--- config.mk ---
export PLATFORM = asap7
export DESIGN_NAME = pwm_config_shadow
export DESIGN_NICKNAME = d
export VERILOG_FILES = /design/src/rtl/pwm_cfg_pkg.sv /design/src/rtl/pwm_commit_fsm.sv /design/src/rtl/pwm_config_shadow.sv
export SDC_FILE = /design/constraint.sdc
export NUM_CORES = 1
export LEC_CHECK = 0
export ABC_AREA = 1
export BUFFER_PORTS_ARGS = -buffer_cell BUFx3_ASAP7_75t_R
export CELL_PAD_IN_SITES_DETAIL_PLACEMENT = 0
export CELL_PAD_IN_SITES_GLOBAL_PLACEMENT = 1
export CORE_MARGIN = 1.5
export CORE_UTILIZATION = 50
export CORNER = TC
export DETAILED_ROUTE_END_ITERATION = 6
export GPL_TIMING_DRIVEN = 0
export PLACE_DENSITY = 0.95
export SLEW_MARGIN = 15
export SYNTH_ARGS = -nofsm -noshare
export SYNTH_HDL_FRONTEND = slang
export SYNTH_SLANG_ARGS = --single-unit
--- constraint.sdc ---
# times in ps, capacitances in fF
create_clock -name clk_i -period 410 [get_ports clk_i]
set_clock_uncertainty 15 [all_clocks]
set_input_delay 20.5 -clock clk_i [delete_from_list [all_inputs] [get_ports clk_i]]
set_output_delay 20.5 -clock clk_i [all_outputs]
set_load 2 [all_outputs]
--- src/rtl/pwm_cfg_pkg.sv ---
// ----------------------------------------------------------------------------
// pwm_cfg_pkg
//   Shared definitions for the PWM configuration shadow block: register word
//   addresses, CTRL/STATUS bit positions and the commit FSM state encoding.
// ----------------------------------------------------------------------------
package pwm_cfg_pkg;

    // Word addresses on the configuration bus
    localparam logic [2:0] ADDR_CTRL     = 3'd0;
    localparam logic [2:0] ADDR_THR1     = 3'd1;
    localparam logic [2:0] ADDR_THR2     = 3'd2;
    localparam logic [2:0] ADDR_PERIOD   = 3'd3;
    localparam logic [2:0] ADDR_STEP     = 3'd4;
    localparam logic [2:0] ADDR_INC_STEP = 3'd5;
    localparam logic [2:0] ADDR_STATUS   = 3'd6;

    // CTRL register bits
    localparam int CTRL_EN_BIT     = 0;
    localparam int CTRL_MODE_BIT   = 1;
    localparam int CTRL_COMMIT_BIT = 8;

    // STATUS register bits
    localparam int STAT_PENDING_BIT = 0;
    localparam int STAT_TIMEOUT_BIT = 1;
    localparam int STAT_CFGERR_BIT  = 2;

    // Commit sequencing states
    typedef enum logic [1:0] {
        ST_IDLE    = 2'd0,
        ST_PENDING = 2'd1,
        ST_APPLY   = 2'd2
    } commit_state_e;

endpackage

--- src/rtl/pwm_commit_fsm.sv ---
// ----------------------------------------------------------------------------
// pwm_commit_fsm
//   Sequences a software commit onto a PWM period boundary.
//   IDLE -> PENDING on an accepted commit; PENDING waits for period_end_i,
//   a disabled core, or the timeout; the apply strobe fires in that last
//   PENDING cycle so the active set is loaded at its closing edge, and the
//   following APPLY cycle drives the update pulse.
//
// Ports
//   clk_i, rst_i     clock, synchronous active-high reset
//   commit_i         validated commit request (ignored while PENDING)
//   period_end_i     period boundary pulse from the PWM core
//   en_active_i      currently active enable (0 = core idle, apply at once)
//   apply_o          combinational strobe: load active <= staging this edge
//   pending_o        FSM is in PENDING
//   applied_o        FSM is in APPLY (cycle after active fields changed)
//   timeout_set_o    apply was forced by the timeout counter
// ----------------------------------------------------------------------------
module pwm_commit_fsm
    import pwm_cfg_pkg::*;
#(
    parameter int TimeoutCyc = 65536
) (
    input  logic clk_i,
    input  logic rst_i,
    input  logic commit_i,
    input  logic period_end_i,
    input  logic en_active_i,
    output logic apply_o,
    output logic pending_o,
    output logic applied_o,
    output logic timeout_set_o
);

    localparam int             CntW    = $clog2(TimeoutCyc);
    localparam logic [CntW-1:0] CntLast = CntW'(TimeoutCyc - 1);

    commit_state_e   state_q, state_d;
    logic [CntW-1:0] cnt_q;
    logic            cnt_last;

    assign cnt_last = (cnt_q == CntLast);

    // NOTE: state is updated with non-blocking assignments only, so every
    // flop samples the pre-edge values regardless of process ordering.
    always_ff @(posedge clk_i) begin
        if (rst_i) begin
            state_q <= ST_IDLE;
            cnt_q   <= '0;
        end else begin
            state_q <= state_d;
            // Counts only while waiting; held at its last value (saturates).
            if (state_q != ST_PENDING) begin
                cnt_q <= '0;
            end else if (!cnt_last) begin
                cnt_q <= cnt_q + CntW'(1);
            end
        end
    end

    // NOTE: every output of this block gets a default first, so no path
    // through the case can leave a value unassigned and infer a latch.
    always_comb begin
        state_d       = state_q;
        apply_o       = 1'b0;
        timeout_set_o = 1'b0;
        unique case (state_q)
            ST_IDLE: begin
                if (commit_i) state_d = ST_PENDING;
            end
            ST_PENDING: begin
                if (period_end_i || !en_active_i || cnt_last) begin
                    apply_o       = 1'b1;
                    timeout_set_o = cnt_last;
                    state_d       = ST_APPLY;
                end
            end
            ST_APPLY: begin
                // A commit landing in the apply cycle queues the next set.
                state_d = commit_i ? ST_PENDING : ST_IDLE;
            end
            default: state_d = ST_IDLE;
        endcase
    end

    assign pending_o = (state_q == ST_PENDING);
    assign applied_o = (state_q == ST_APPLY);

endmodule

--- src/rtl/pwm_config_shadow.sv ---
// ----------------------------------------------------------------------------
// pwm_config_shadow
//   Configuration front end for one PWM channel. Software writes a staging
//   set over a word bus and sets COMMIT; the staged set is copied atomically
//   into the active outputs at the next period boundary so the core never
//   sees a torn threshold/period/step combination.
//
// Ports
//   clk_i, rst_i           clock, synchronous active-high reset
//   wr_en_i, rd_en_i       single-cycle write / read strobes
//   addr_i, wdata_i        word address and write data
//   rdata_o, rvalid_o      registered read data and its one-cycle valid
//   period_end_i           period boundary pulse from the PWM core
//   en_o, mode_o           active enable and mode (0 standard, 1 heartbeat)
//   thr1_o .. inc_step_o   active threshold/period/step fields
//   cfg_update_o           pulse in the cycle after the active set changed
//   pending_o              commit waiting for a boundary
// ----------------------------------------------------------------------------
module pwm_config_shadow
    import pwm_cfg_pkg::*;
#(
    parameter int Resolution = 16,
    parameter int DataWidth  = 32,
    parameter int TimeoutCyc = 65536
) (
    input  logic                  clk_i,
    input  logic                  rst_i,
    input  logic                  wr_en_i,
    input  logic                  rd_en_i,
    input  logic [2:0]            addr_i,
    input  logic [DataWidth-1:0]  wdata_i,
    output logic [DataWidth-1:0]  rdata_o,
    output logic                  rvalid_o,
    input  logic                  period_end_i,
    output logic                  en_o,
    output logic                  mode_o,
    output logic [Resolution-1:0] thr1_o,
    output logic [Resolution-1:0] thr2_o,
    output logic [Resolution-1:0] period_o,
    output logic [Resolution-1:0] step_o,
    output logic [Resolution-1:0] inc_step_o,
    output logic                  cfg_update_o,
    output logic                  pending_o
);

    typedef struct packed {
        logic                  en;
        logic                  mode;
        logic [Resolution-1:0] thr1;
        logic [Resolution-1:0] thr2;
        logic [Resolution-1:0] period;
        logic [Resolution-1:0] step;
        logic [Resolution-1:0] inc_step;
    } cfg_t;

    cfg_t                  stg_q;
    cfg_t                  act_q;
    logic                  cfg_err_q;
    logic                  timeout_q;
    logic [DataWidth-1:0]  rdata_q;
    logic                  rvalid_q;
    logic [DataWidth-1:0]  rd_mux;

    logic                  ctrl_wr;
    logic                  stat_wr;
    logic                  commit_wr;
    logic                  set_valid;
    logic                  commit_ok;
    logic                  cfg_err_set;
    logic                  apply;
    logic                  pending;
    logic                  applied;
    logic                  timeout_set;
    logic [Resolution-1:0] wfield;
    logic                  unused_wdata_hi;

    assign wfield          = wdata_i[Resolution-1:0];
    assign unused_wdata_hi = ^wdata_i[DataWidth-1:Resolution];

    assign ctrl_wr   = wr_en_i && (addr_i == ADDR_CTRL);
    assign stat_wr   = wr_en_i && (addr_i == ADDR_STATUS);
    assign commit_wr = ctrl_wr && wdata_i[CTRL_COMMIT_BIT];

    // The mode being written with COMMIT decides whether INC_STEP matters;
    // the numeric fields are taken from staging as it stands this cycle.
    assign set_valid = (stg_q.period != '0) &&
                       !(wdata_i[CTRL_MODE_BIT] && (stg_q.inc_step == '0));
    assign commit_ok = commit_wr && set_valid;
    // A commit while already pending is ignored entirely, so it cannot fail.
    assign cfg_err_set = commit_wr && !set_valid && !pending;

    pwm_commit_fsm #(
        .TimeoutCyc(TimeoutCyc)
    ) u_fsm (
        .clk_i        (clk_i),
        .rst_i        (rst_i),
        .commit_i     (commit_ok),
        .period_end_i (period_end_i),
        .en_active_i  (act_q.en),
        .apply_o      (apply),
        .pending_o    (pending),
        .applied_o    (applied),
        .timeout_set_o(timeout_set)
    );

    // Staging register bank
    always_ff @(posedge clk_i) begin
        if (rst_i) begin
            stg_q <= '0;
        end else if (wr_en_i) begin
            unique case (addr_i)
                ADDR_CTRL: begin
                    stg_q.en   <= wdata_i[CTRL_EN_BIT];
                    stg_q.mode <= wdata_i[CTRL_MODE_BIT];
                end
                ADDR_THR1:     stg_q.thr1     <= wfield;
                ADDR_THR2:     stg_q.thr2     <= wfield;
                ADDR_PERIOD:   stg_q.period   <= wfield;
                ADDR_STEP:     stg_q.step     <= wfield;
                ADDR_INC_STEP: stg_q.inc_step <= wfield;
                default: ;
            endcase
        end
    end

    // Active set: whole-struct copy on apply; a CTRL write with enable=0
    // drops en immediately and takes priority over a simultaneous apply.
    always_ff @(posedge clk_i) begin
        if (rst_i) begin
            act_q <= '0;
        end else begin
            if (apply) act_q <= stg_q;
            if (ctrl_wr && !wdata_i[CTRL_EN_BIT]) act_q.en <= 1'b0;
        end
    end

    // Sticky status flags; a set in the same cycle as a clear wins.
    always_ff @(posedge clk_i) begin
        if (rst_i) begin
            cfg_err_q <= 1'b0;
            timeout_q <= 1'b0;
        end else begin
            if (cfg_err_set) begin
                cfg_err_q <= 1'b1;
            end else if (stat_wr && wdata_i[STAT_CFGERR_BIT]) begin
                cfg_err_q <= 1'b0;
            end
            if (timeout_set) begin
                timeout_q <= 1'b1;
            end else if (stat_wr && wdata_i[STAT_TIMEOUT_BIT]) begin
                timeout_q <= 1'b0;
            end
        end
    end

    // Read mux over pre-edge staging, so a same-cycle write reads the old value
    always_comb begin
        rd_mux = '0;
        unique case (addr_i)
            ADDR_CTRL: begin
                rd_mux[CTRL_EN_BIT]   = stg_q.en;
                rd_mux[CTRL_MODE_BIT] = stg_q.mode;
            end
            ADDR_THR1:     rd_mux[Resolution-1:0] = stg_q.thr1;
            ADDR_THR2:     rd_mux[Resolution-1:0] = stg_q.thr2;
            ADDR_PERIOD:   rd_mux[Resolution-1:0] = stg_q.period;
            ADDR_STEP:     rd_mux[Resolution-1:0] = stg_q.step;
            ADDR_INC_STEP: rd_mux[Resolution-1:0] = stg_q.inc_step;
            ADDR_STATUS: begin
                rd_mux[STAT_PENDING_BIT] = pending;
                rd_mux[STAT_TIMEOUT_BIT] = timeout_q;
                rd_mux[STAT_CFGERR_BIT]  = cfg_err_q;
            end
            default: ;
        endcase
    end

    always_ff @(posedge clk_i) begin
        if (rst_i) begin
            rdata_q  <= '0;
            rvalid_q <= 1'b0;
        end else begin
            rvalid_q <= rd_en_i;
            rdata_q  <= rd_en_i ? rd_mux : '0;
        end
    end

    assign rdata_o      = rdata_q;
    assign rvalid_o     = rvalid_q;
    assign en_o         = act_q.en;
    assign mode_o       = act_q.mode;
    assign thr1_o       = act_q.thr1;
    assign thr2_o       = act_q.thr2;
    assign period_o     = act_q.period;
    assign step_o       = act_q.step;
    assign inc_step_o   = act_q.inc_step;
    assign cfg_update_o = applied;
    assign pending_o    = pending;

endmodule

* Word-level counts from Yosys, hierarchy flattened *
Index checks and enable logic that the tools add are counted.

storage, ports and cells
  flip-flop bits (word level) = 217
  bits of input ports = 40
  output and inout port bits = 117
  logic and storage cells = 84

cells by class
  $add $sub $neg = 1
  equality and inequality tests = 12
  muxes and demuxes = 15
  bitwise logic cells = 1
  reductions and logical operators = 34

operators by type and width
  cell                                            count
  case mux 13 bit (5 select lines)                1
  adder 16 x 1 -> 16 bit (second input constant)  1
  == test 16 bit (second input constant)          1
  logical NOT 16 bit                              1
  nonzero test 16 bit                             1
  case mux 2 bit (7 select lines)                 1
  AND reduction 2 bit                             7
  logical AND 1 bit                               11
  == test 3 bit (second input constant)           3
  2-to-1 mux 1 bit                                9
  == test 3 x 2 -> 1 bit (second input constant)  2
  != test 2 x 1 -> 1 bit (second input constant)  3
  case mux 1 bit (6 select lines)                 1
  case mux 2 bit (3 select lines)                 1
  OR reduction 2 bit                              3
  logical NOT 1 bit                               5
  2-to-1 mux 2 bit                                2
  nonzero test 2 bit                              2
  == test 3 x 1 -> 1 bit (second input constant)  1
  logical NOT 3 bit                               1
  == test 2 x 1 -> 1 bit (second input constant)  1
  == test 2 bit (second input constant)           1
  logical NOT 2 bit                               1
  logical OR 1 bit                                2
  NOT 1 bit                                       1

* Longest topological paths before layout *
Gate-level depths: netlist (run 1).

  word-level depth = 8
  gate-level depth with buffers = 9
  gate-level depth less buffers = 7

* Modules after synthesis *
From an unflattened synthesis (run 1), not the netlist that was laid out.

unflattened totals
  cells, all modules = 979
  area, all modules = 130.287 sq um

modules (own cells, without submodules)
  module             instances  cells each  area each (sq um)
  pwm_config_shadow  1          874         115.926
  pwm_commit_fsm     1          105         14.361

* Worst setup path before layout (run 1) *
Ideal clock, no wire load.

  path type = flip-flop to flip-flop
  from = reg u_fsm.cnt_q[0]
  to = reg act_q, in the netlist thr1_o[10]
  setup time = 21.5 ps
  data arrival time = 248.6 ps
  data required time = 373.5 ps
  slack = 124.9 ps
  stages on the path, launching flop included = 9
  path buffers = 2
  period minus slack after synthesis = 285.1 ps
  cell sequence = DFFHQNx1 NOR2x2 NAND3x1 NOR3x2 AOI21x1 BUFx10 BUFx12f OAI21x1 AOI21x1

between the ends
  cells in the longest elaborated chain, start to end = 4

RTL lines
  item                    line                      source
  from (decl)             pwm_commit_fsm.sv:39      logic [CntW-1:0] cnt_q;
  from (signal assigned)  pwm_commit_fsm.sv:56      cnt_q <= cnt_q + CntW'(1);
  == test 16 bit          pwm_commit_fsm.sv:42      assign cnt_last = (cnt_q == CntLast);
  logical OR 1 bit        pwm_commit_fsm.sv:72      if (period_end_i || !en_active_i || cnt_last) begin
  2-to-1 mux 1 bit        pwm_commit_fsm.sv:72
  2-to-1 mux 1 bit        pwm_commit_fsm.sv:67      unique case (state_q)
  to (signal assigned)    pwm_config_shadow.sv:132  if (apply) act_q <= stg_q;
  to (decl)               pwm_config_shadow.sv:57   cfg_t act_q;

No other way between the ends.
A chain may end at the register's enable or synchronous reset.

* Final worst setup path (run 1) *
  from = reg u_fsm.state_q[1]
  to = out pending_o

between the ends
  cells in the longest elaborated chain, start to end = 1

RTL lines
  item                    line                     source
  from (decl)             pwm_commit_fsm.sv:38     commit_state_e state_q, state_d;
  from (signal assigned)  pwm_commit_fsm.sv:51     state_q <= state_d;
  == test 2 x 1 -> 1 bit  pwm_commit_fsm.sv:86     assign pending_o = (state_q == ST_PENDING);
  to (decl)               pwm_config_shadow.sv:43  output logic pending_o

No other way between the ends.

==> results by group, run 1 <==
Outcome
  • Status: finished clean

Power and ir drop
  • Leakage power: 176 nW
  • Sequential Power Share: 52.7%
  • Psw: 0.000269 W
  • Pwr dens: 6560 nW/um^2
  • Combinational cell fraction of total power: 9.3%
  • Internal power: 0.000877 W
  • Clock power frac: 38.0%
  • Switching part of the total: 23.5%
  • Worst IR Drop VDD: 2810 uV
  • Power, Total: 0.00115 W

Worst setup path
  • Startpoint types: flip-flop
  • Flop2flop setup slack: 88 ps
  • CP Capture Type: output port
  • Crit path DAT: 286 ps
  • Slowest-stage cell, CP: DFFHQNx1
  • Worst r2r src: u_fsm.cnt_q[0]$_SDFFE_PP0N_
  • Critical path startpoint: u_fsm.state_q[1]$_SDFFE_PP0P_
  • Stages on the worst setup path: 4
  • Worst stage delay on the critical path: 60 ps
  • RR Endpoint: thr2_o[2]$_SDFFE_PP0P_
  • Critical Path RT: 375 ps
  • CP Max Fanout: 10
  • Delay-heaviest family, CP: buffers and inverters
  • Worst Setup Path Type: reg -> out
  • Worst path bufs/invs: 3
  • Crit path cell chain: INVx1 > NOR2x1 > BUFx2 > BUFx3
  • Critical Path Sink: pending_o
  • Worst-case reg-to-reg path depth: 8

Timing
  • Slew Limit Fails: 0
  • Min cycle time layout: 322 ps
  • Final setup viols: 0
  • FMAX: 3.11 GHz
  • RSZ-0062 raised after global routing: false
  • Fin. Hold Viols: 0
  • Fin Setup TNS: 0 ps
  • Setup slack after layout: 88.4 ps
  • Slew @ Worst Pin: 78.8 ps
  • Tcrit/Tclk final: 78.4%
  • Max-Slew Margin vs Limit: 75.4%
  • Hold Slack: 4.39 ps

Routing
  • Iter 0 DRT Violations: 301
  • M4 WL post-DR: 417 um
  • Wirelength per Cell: 2.28 um
  • DRC viols: 0
  • Routed wl M3: 1630 um
  • Vias: 10500
  • Antenna-violating nets left: 0
  • Drt via density: 7.07
  • TritonRoute pass-1 iters: 4
  • Detailed Route WL: 3400 um
  • DRT M2 WL: 1190 um

Clocking
  • Clock Sink Count: 201
  • Post-CTS setup buffer count: 0
  • Clock-pin slew on the worst setup and hold paths: 16 ps
  • Root Buffer: BUFx4
  • Clock Latency Late Sink: 97 ps
  • H-tree Lvls: 1
  • Num CTS Buffers: 24
  • Hold_buf cts: 98
  • CTS resizes: 0
  • CTS max path bufs: 3
  • CTS tree: done

Final layout
  • Inserted Diodes: 0
  • Fillers: 1492
  • Layout cell share with drive strength beyond 1: 35.6%
  • Final Net Count: 1391
  • Fin area: 175 um^2
  • Sequential cell area: 58.6 um^2
  • Area occupied by multi-input gates: 68.7 um^2
  • P&R area growth vs syn: 18.8%

Global routing
  • Total GRT Usage: 9.88%
  • First-pass GRT wire length: 5160 um
  • Remaining global-route overflow: 0
  • Largest net degree at the start of global routing: 12
  • Vias in the first global route: 9654

Die
  • Die width: 20.1 um
  • Core Box Area: 291 um^2
  • Die Area: 406 um^2
  • Row Count: 63
  • I/O pins: 157
  • Initial Util: 50.5%
  • Die Y: 20.1 um

Place
  • Pre-CTS setup slack: 97.1 ps
  • Port bufs: 122
  • Instance area at placement: 162 um^2
  • Hpwl dp: 2530 um
  • Placer Congestion: 0.581

Synthesis
  • Register area share after synthesis: 39.9%
  • Avg Inst Size Synth: 0.135 um^2
  • Ys flop type: DFFHQNx1
  • Yosys reg bits: 201
  • Post-synth ARST share: 0%
  • Gate Count Post-Synth: 1088
  • Syn. warnings: 1
  • Synth cell types: 32
  • Cell Area, Synth: 147 um^2

Min path
  • Hold Path Class: in -> reg

Flow run
  • Max-Cap Viols: 0
## logic make-up (layout without fill, tap and decap cells)
kind of cell	Yosys count	in the layout	synth area share, %
flip-flops	201	201	39.9
AND/OR/NAND/NOR	230	230	18.2
XOR/XNOR	11	11	1.20
AO/OA/AOI/OAI	340	340	27.3
other	1	16	0.0298
buffers and inverters	305	565	13.3
## worst min-delay path, delay by kind of cell
| family | cells | cell delay [ps] |
|---|---|---|
| buf+inv | 4 | 74 |
| compound gates | 1 | 34 |
## sequential cells by signal, summed over array words and instances (netlist names), 2 cells and up
name,count
inc_step_o,16
period_o,16
rdata_o,16
step_o,16
stg_q,82
thr1_o,16
thr2_o,16
u_fsm.cnt_q,16
u_fsm.state_q,2
## metrics by stage
step | util, % | cells
2_1_floorplan | - | 1103
3_3_place_gp | 55.6 | 1351
3_5_place_dp | 55.6 | 1351
4_1_cts | 59.9 | 1487
5_1_grt | 60.0 | 1489
6_report | 60.0 | 1489
## synth_stat cells, types with 2 or more instances
| library cell | n | area, um^2 |
|---|---|---|
| AND2x2 | 6 | 0.525 |
| AND3x1 | 14 | 1.22 |
| AND4x1 | 9 | 0.919 |
| AO21x1 | 7 | 0.612 |
| AO22x1 | 6 | 0.787 |
| AO32x1 | 2 | 0.233 |
| AOI21x1 | 105 | 12.2 |
| AOI221x1 | 2 | 0.408 |
| AOI22x1 | 26 | 3.79 |
| BUFx12f | 15 | 3.94 |
| BUFx2 | 71 | 5.18 |
| BUFx3 | 4 | 0.350 |
| BUFx5 | 6 | 0.700 |
| DFFHQNx1 | 201 | 58.6 |
| INVx1 | 206 | 9.01 |
| NAND2x1 | 90 | 7.87 |
| NAND3x1 | 85 | 13.6 |
| NOR2x1 | 21 | 1.84 |
| OA211x2 | 80 | 9.33 |
| OA21x2 | 26 | 2.65 |
| OAI21x1 | 84 | 9.80 |
| OAI22x1 | 2 | 0.292 |
| OR3x1 | 2 | 0.175 |
| XNOR2x2 | 4 | 0.642 |
| XOR2x2 | 7 | 1.12 |
## placed cells by master (no fill, tap or decap), drive strengths merged
| cell type | count |
|---|---|
| OA21 | 26 |
| BUF | 358 |
| AND2 | 6 |
| XNOR2 | 4 |
| OAI21 | 84 |
| AOI22 | 26 |
| OAI22 | 2 |
| XOR2 | 7 |
| TIELO | 16 |
| AND4 | 9 |
| DFFHQN | 201 |
| AOI21 | 105 |
| NAND3 | 85 |
| OR3 | 2 |
| AOI221 | 2 |
| AO22 | 6 |
| NOR2 | 22 |
| AND3 | 14 |
| INV | 207 |
| NAND2 | 91 |
| OA211 | 80 |
| NOR3 | 1 |
| AO32 | 2 |
| AO21 | 7 |
## how the worst min path moves through the flow
stage	cells after the start	from	to
2_1_floorplan	2	rd_en_i	rvalid_o$_SDFF_PP0_
3_3_place_gp	2	rst_i	rvalid_o$_SDFF_PP0_
3_5_place_dp	2	rst_i	rvalid_o$_SDFF_PP0_
4_1_cts	5	wdata_i[7]	stg_q[23]$_SDFFE_PP0P_
5_1_grt	5	wdata_i[3]	stg_q[19]$_SDFFE_PP0P_
6_report	5	wdata_i[3]	stg_q[19]$_SDFFE_PP0P_
## per-layer routing
layer | vias up | track usage (%) | share of wire [%]
M7 | - | 0 | 0.059
M6 | 4 | 0 | 0
M5 | 4 | 3.11 | 4.9
M4 | 167 | 2.43 | 12
M3 | 757 | 20.2 | 48
M2 | 5541 | 22.4 | 35
M1 | 4059 | - | -
## power groups by stage
stage	registers [W]	logic, W	clock network (W)
3_3_place_gp	0.000622	0.0000894	0
2_1_floorplan	0.000621	0.0000684	0
6_report	0.000604	0.000106	0.000436
5_1_grt	0.000603	0.000110	0.000456
3_5_place_dp	0.000622	0.0000896	0
4_1_cts	0.000604	0.000104	0.000436
## final cells by class
cell class | instances | area share (%)
Multi-Input combinational cell | 581 | 39.3
Timing Repair Buffer | 222 | 10.3
Inverter | 207 | 5.19
Clock buffer | 38 | 3.07
Sequential cell | 201 | 33.6
Tie cell | 16 | 0.401
Buffer | 98 | 6.02
Tap cell | 126 | 2.10
(Power assumes the default switching activity.)
==> inputs of run 2 (changes only) <==
- CORE_UTILIZATION: 50 -> 42
- PLACE_DENSITY: 0.95 -> 0.9
- clock period: 410 -> 270 ps (I/O delays scaled with it)
==> run 2 against run 1 <==
  * Clock-buffer cell count unchanged
  * The flow now finishes with violations (negative setup slack)
  * Combinational power up 63%
  * Critical path type is now reg -> reg
  * Register-to-register slack worse by 110 ps
  * Final area up 8.7%
  * Die area up 16%
  * First-iteration DRC count down 42%
  * Routed wire length up 7.8%
  * Core utilization down 4.6 points
==> results by group, run 2 (synthesized netlist as in run 1, its figures left out) <==
Min path
  • Hold Path Class: in -> reg
  • Worst Hold Launch: rd_en_i
  • Worst hold stages: 8
  • Min-Delay Endpoint: rvalid_o$_SDFF_PP0_

Worst setup path
  • Crit path DAT: 368 ps
  • Worst Setup Path Type: reg -> reg
  • CP Max Fanout: 10
  • CP Capture Type: flip-flop
  • Flop2flop setup slack: -23 ps
  • Worst r2r src: u_fsm.cnt_q[0]$_SDFFE_PP0N_
  • RR Endpoint: period_o[15]$_SDFFE_PP0P_
  • Startpoint types: flip-flop
  • Critical Path RT: 344 ps
  • Worst-case reg-to-reg path depth: 10

Timing
  • Max-Slew Margin vs Limit: 70.4%
  • RSZ-0062 raised after global routing: true
  • Final setup viols: 83
  • Slew @ Worst Pin: 94.7 ps
  • Slew Limit Fails: 0
  • Setup slack after layout: -23.5 ps
  • Tcrit/Tclk final: 109%
  • FMAX: 3.41 GHz
  • Min cycle time layout: 293 ps
  • Fin. Hold Viols: 0
  • Fin Setup TNS: -1574 ps

Clocking
  • Root Buffer: BUFx4
  • Num CTS Buffers: 25
  • H-tree Lvls: 1
  • Clock Latency Late Sink: 98 ps
  • Clock Sink Count: 201
  • Clock-pin slew on the worst setup and hold paths: 16 ps
  • CTS max path bufs: 3
  • CTS tree: done

Place
  • Placer Congestion: 0.587
  • Pre-CTS setup slack: -31.8 ps
  • Hpwl dp: 2660 um
  • Port bufs: 122
  • Placed Cells incl. Taps: 1361
  • Instance area at placement: 162 um^2

Final layout
  • P&R area growth vs syn: 29.2%
  • Inserted Diodes: 0
  • Top reg by flops: stg_q
  • Final Net Count: 1433
  • Commonest cells after routing, fill and taps aside: INVx1 (203), DFFHQNx1 (201), BUFx2 (185)
  • Fin area: 190 um^2
  • Max FFs per register: 82
  • Layout cell share with drive strength beyond 1: 42.7%
  • Fillers: 1631
  • Post-Layout Cell Count: 1542
  • Area occupied by multi-input gates: 77.4 um^2
  • Sequential cell area: 58.6 um^2
  • Most common cell after layout, fill and taps aside: INVx1
  • Fin util: 55.3%

Die
  • Core Box Area: 343 um^2
  • Die Area: 471 um^2
  • Initial Util: 42.8%
  • Die width: 21.7 um
  • Row Count: 68
  • Die Y: 21.7 um
  • I/O pins: 157

Power and ir drop
  • Leakage power: 198 nW
  • Worst IR Drop VDD: 3190 uV
  • Pwr dens: 9380 nW/um^2

Routing
  • DRC viols: 0
  • Iter 0 DRT Violations: 176
  • TritonRoute pass-1 iters: 4
  • Antenna-violating nets left: 0
  • Wirelength per Cell: 2.38 um
  • Drt via density: 6.93
  • Detailed Route WL: 3670 um
  • Vias: 10700

Global routing
  • First-pass GRT wire length: 5500 um
  • Total GRT Usage: 9.06%
  • Remaining global-route overflow: 0
  • Largest net degree at the start of global routing: 12
  • Vias in the first global route: 10000

Flow run
  • Max-Cap Viols: 0

Outcome
  • Failing checks: negative setup slack
  • Status: finished, violations left
[run 2: changes by cell type in the layout (fill, tap and decap cells not counted), moves of 4 or more]
cell / change
NAND3x2: +63
BUFx4f: -4
BUFx12f: +12
BUFx2: +7
NAND3x1: -63
BUFx3: +20
[run 2: critical path, stage by stage, from the launching register on]
cell	delay (ps)
DFFHQNx1	67
NOR2x2	26
NAND2x2	22
NOR2x2	14
NAND3x1	18
OAI21x1	19
BUFx6f	25
BUFx3	22
BUFx12f	22
NAND3x1	18
AOI21x1	13
[run 2: how the worst max path moves through the flow]
stage	from	to	slack (ps)
global placement	u_fsm.cnt_q[0]$_SDFFE_PP0N_	period_o[0]$_SDFFE_PP0P_	-28
floorplan	u_fsm.cnt_q[0]$_SDFFE_PP0N_	thr1_o[10]$_SDFFE_PP0P_	-5
detailed placement	u_fsm.cnt_q[0]$_SDFFE_PP0N_	thr1_o[0]$_SDFFE_PP0P_	-32
finish	u_fsm.cnt_q[0]$_SDFFE_PP0N_	period_o[15]$_SDFFE_PP0P_	-23
global route	u_fsm.cnt_q[0]$_SDFFE_PP0N_	step_o[5]$_SDFFE_PP0P_	-33
CTS	u_fsm.cnt_q[0]$_SDFFE_PP0N_	thr2_o[9]$_SDFFE_PP0P_	-24
[run 2: layout make-up]
| type | instances | area share (%) |
|---|---|---|
| tie cells | 16 | 0.369 |
| inverters | 207 | 4.80 |
| flip-flops and latches | 201 | 30.9 |
| plain buffers | 98 | 5.85 |
| clock inverters | 2 | 0.0999 |
| multi-input cells | 581 | 40.8 |
| well taps | 136 | 2.09 |
| clock buffers | 38 | 2.87 |
| repair buffers | 263 | 12.3 |
[run 2: routing by layer]
metal	track usage, %	part of all wire (%)	vias up	wire, um
M5	1.68	2.4	0	89
M1	-	-	4085	-
M7	0	0	-	0
M3	18.7	50	733	1830
M2	20.7	35	5737	1300
M6	0	0	0	0
M4	2.82	12	126	450
[run 2: what timing repair did]
action | 4_1_cts | 5_1_grt
gates cloned | 9 | 0
setup buffers | 11 | 8
hold buffers | 114 | 0
endpoints found under the hold margin | 124 | 0
gates resized for setup | 77 | 45
pin swaps | 5 | 6
endpoints found under the setup margin | 95 | 95
[run 2: power breakdown]
group	switching, W	leakage, nW	internal [W]
clock	0.000317	7.34	0.000375
combinational	0.000102	147	0.0000711
sequential	0.0000118	44.2	0.000905
total	0.000431	198	0.00135
[run 2: stage by stage]
| stage | hold slack (ps) | total power (W) |
|---|---|---|
| 6_report | 6.11 | 0.00178 |
| 5_1_grt | 2.02 | 0.00182 |
| 4_1_cts | 1.75 | 0.00178 |
| 3_5_place_dp | 26.1 | 0.00108 |
| 3_3_place_gp | 25.9 | 0.00108 |
| 2_1_floorplan | 5.88 | 0.00105 |
==> inputs of run 3 (changes only) <==
- ABC_AREA: 1 -> default
- PLACE_DENSITY: 0.9 -> 0.91
==> run 3 against run 2 <==
  * The flow still finishes with violations (negative setup slack)
  * Setup slack got worse by 16 ps
  * Die area fell by 5.1%
  * Core utilization fell by 0.83 points
  * Critical path type unchanged
  * Largest cell class unchanged
==> results by group, run 3 <==
Final layout
  • Fillers: 1611
  • Layout cell share with drive strength beyond 1: 49.6%
  • Inserted Diodes: 0
  • P&R area growth vs syn: 27.1%
  • Area occupied by multi-input gates: 64.8 um^2
  • Post-Layout Cell Count: 1474
  • Max FFs per register: 82
  • Most common cell after layout, fill and taps aside: DFFHQNx1
  • Final Net Count: 1366
  • Sequential cell area: 58.6 um^2
  • Top reg by flops: stg_q
  • Commonest cells after routing, fill and taps aside: DFFHQNx1 (201), BUFx2 (194), OA211x2 (178)

Timing
  • Slew @ Worst Pin: 101 ps
  • Fin. Hold Viols: 0
  • Fin Setup TNS: -2671 ps
  • Final setup viols: 88
  • RSZ-0062 raised after global routing: true
  • Tcrit/Tclk final: 114%
  • Slew Limit Fails: 0
  • Min cycle time layout: 309 ps
  • Setup slack after layout: -39.0 ps
  • FMAX: 3.24 GHz
  • Max-Slew Margin vs Limit: 68.5%

Synthesis
  • Synth cell types: 35
  • Cell Area, Synth: 138 um^2
  • Yosys reg bits: 201
  • Yosys top cell area share: 42.4%
  • Top cells by count, synth: DFFHQNx1 (201), OA211x2 (178), INVx1 (140), BUFx2 (101), NAND2x1 (100)
  • Ys flop type: DFFHQNx1
  • Yosys top cell by area: DFFHQNx1
  • Synth top area cells: DFFHQNx1 (42%), OA211x2 (15%), AOI211x1 (10%)
  • Post-synth ARST share: 0%
  • Gate Count Post-Synth: 1005
  • Syn. warnings: 1
  • Register area share after synthesis: 42.4%
  • Avg Inst Size Synth: 0.138 um^2
  • Most common cell in the netlist: DFFHQNx1

Worst setup path
  • Startpoint types: flip-flop
  • Crit path DAT: 378 ps
  • Worst-case reg-to-reg path depth: 8
  • Worst path bufs/invs: 4
  • Slowest-stage cell, CP: DFFHQNx1
  • Critical Path RT: 339 ps
  • Worst stage delay on the critical path: 60 ps
  • CP Max Fanout: 5
  • Flop2flop setup slack: -39 ps
  • Worst r2r src: u_fsm.cnt_q[7]$_SDFFE_PP0N_
  • Most used cell, CP: BUFx6f
  • RR Endpoint: thr1_o[1]$_SDFFE_PP0P_
  • Delay-heaviest family, CP: buffers and inverters
  • CP Capture Type: flip-flop
  • Worst Setup Path Type: reg -> reg
  • Crit path cell chain: OR4x1 > OR3x2 > BUFx6f > OAI21x1 > BUFx3 > BUFx6f > BUFx12f > AOI211x1
  • Critical path startpoint: u_fsm.cnt_q[7]$_SDFFE_PP0N_

Place
  • Port bufs: 120
  • Placed Cells incl. Taps: 1272
  • Hpwl dp: 2750 um
  • Pre-CTS setup slack: -89.4 ps
  • Placer Congestion: 0.650

Power and ir drop
  • Switching part of the total: 23.4%
  • Internal power: 0.00140 W
  • Pwr dens: 10400 nW/um^2
  • Sequential Power Share: 51.1%
  • Leakage power: 186 nW
  • Combinational cell fraction of total power: 9.9%
  • Psw: 0.000428 W
  • Worst IR Drop VDD: 3290 uV
  • Clock power frac: 39.0%

Routing
  • Detailed Route WL: 3890 um
  • M4 WL post-DR: 463 um
  • Wirelength per Cell: 2.64 um
  • Iter 0 DRT Violations: 363
  • Vias: 11100
  • DRC viols: 0
  • DRT M2 WL: 1380 um
  • TritonRoute pass-1 iters: 4
  • Drt via density: 7.53
  • Antenna-violating nets left: 0
  • Routed wl M3: 1910 um

Clocking
  • H-tree Lvls: 1
  • Root Buffer: BUFx4
  • CTS max path bufs: 3
  • Clock Sink Count: 201
  • Clock-pin slew on the worst setup and hold paths: 17 ps
  • CTS tree: done
  • Num CTS Buffers: 24
  • Clock Latency Late Sink: 97 ps

Outcome
  • Failing checks: negative setup slack
  • Status: finished, violations left

Min path
  • Worst Hold Launch: wdata_i[8]
  • Min-Delay Endpoint: stg_q[8]$_SDFFE_PP0P_
  • Hold Path Class: in -> reg
  • Worst hold stages: 5

Global routing
  • Remaining global-route overflow: 0
  • Total GRT Usage: 9.85%
  • Vias in the first global route: 9944
  • Largest net degree at the start of global routing: 12
  • First-pass GRT wire length: 5650 um

Flow run
  • Max-Cap Viols: 0

Die
  • Row Count: 66
  • Die Area: 447 um^2
  • Die width: 21.1 um
  • I/O pins: 157
  • Initial Util: 42.9%
  • Die Y: 21.1 um
  • Core Box Area: 322 um^2
## run 3: changes by cell type after synthesis, sizes merged, moves of 10 or more
cell / delta
BUF: +13
AOI21: -94
NOR2: -10
OA211: +98
INV: -67
OR4: +21
NAND3: -82
AOI22: -26
OR3: +27
AOI211: +81
OAI21: -73
## run 3: repair_timing
item,CTS,global route
resized for setup,34,63
setup buffers,21,28
endpoints found under the setup margin,94,98
cloned,4,8
pin swaps,13,13
hold buffers,101,1
hold endpoints to repair,105,4
## run 3: routing by layer
layer / vias to the layer above / track usage [%] / share of wire (%)
M1: 4172 / - / -
M2: 5910 / 22.7 / 36
M3: 853 / 20.1 / 49
M4: 157 / 2.61 / 12
M5: 0 / 2.34 / 3.4
M6: 0 / 0 / 0
M7: - / 0 / 0
## run 3: power groups by stage
stage | logic (W) | registers (W) | clock network (W)
2_1_floorplan | 0.000112 | 0.000956 | 0
3_3_place_gp | 0.000148 | 0.000962 | 0
3_5_place_dp | 0.000149 | 0.000962 | 0
4_1_cts | 0.000174 | 0.000934 | 0.000713
5_1_grt | 0.000186 | 0.000933 | 0.000740
6_report | 0.000180 | 0.000934 | 0.000713
## run 3: final cells by class
type	instances	area share [%]
inverters	140	3.53
well taps	132	2.19
tie cells	16	0.398
repair buffers	282	14.3
clock buffers	41	3.35
plain buffers	109	5.90
clock inverters	1	0.0415
multi-input cells	552	36.9
flip-flops and latches	201	33.4
## run 3: worst max path at each step
stage	to	slack [ps]	depth (start not counted)
final	thr1_o[1]$_SDFFE_PP0P_	-39	8
after global routing	thr1_o[5]$_SDFFE_PP0P_	-44	8
after CTS	period_o[3]$_SDFFE_PP0P_	-36	8
after detailed placement	thr1_o[1]$_SDFFE_PP0P_	-89	6
after global placement	period_o[5]$_SDFFE_PP0P_	-89	6
after floorplan	step_o[1]$_SDFFE_PP0P_	-46	6
## run 3: metrics by stage
step	hold slack [ps]	util [%]	cell area (um^2)	power (W)
after floorplan	7.75	-	139	0.00107
after global placement	27.1	47.5	153	0.00111
after detailed placement	27.3	47.5	153	0.00111
after CTS	0.122	52.7	170	0.00182
after global routing	0.0948	54.5	176	0.00186
final	3.12	54.5	176	0.00183
## run 3: logic make-up after synthesis
kind of cell	after synthesis	share of synthesized area (%)
xor+xnor	1	0.116
other cells	1	0.0316
simple gates	212	14.2
buf+inv	251	10.8
compound gates	339	32.5
flops	201	42.4
## run 3: worst reg2reg max path, stage by stage, from the launching register on
cell,delay [ps]
DFFHQNx1,60
OR4x1,45
OR3x2,44
BUFx6f,22
OAI21x1,21
BUFx3,26
BUFx6f,22
BUFx12f,24
AOI211x1,19
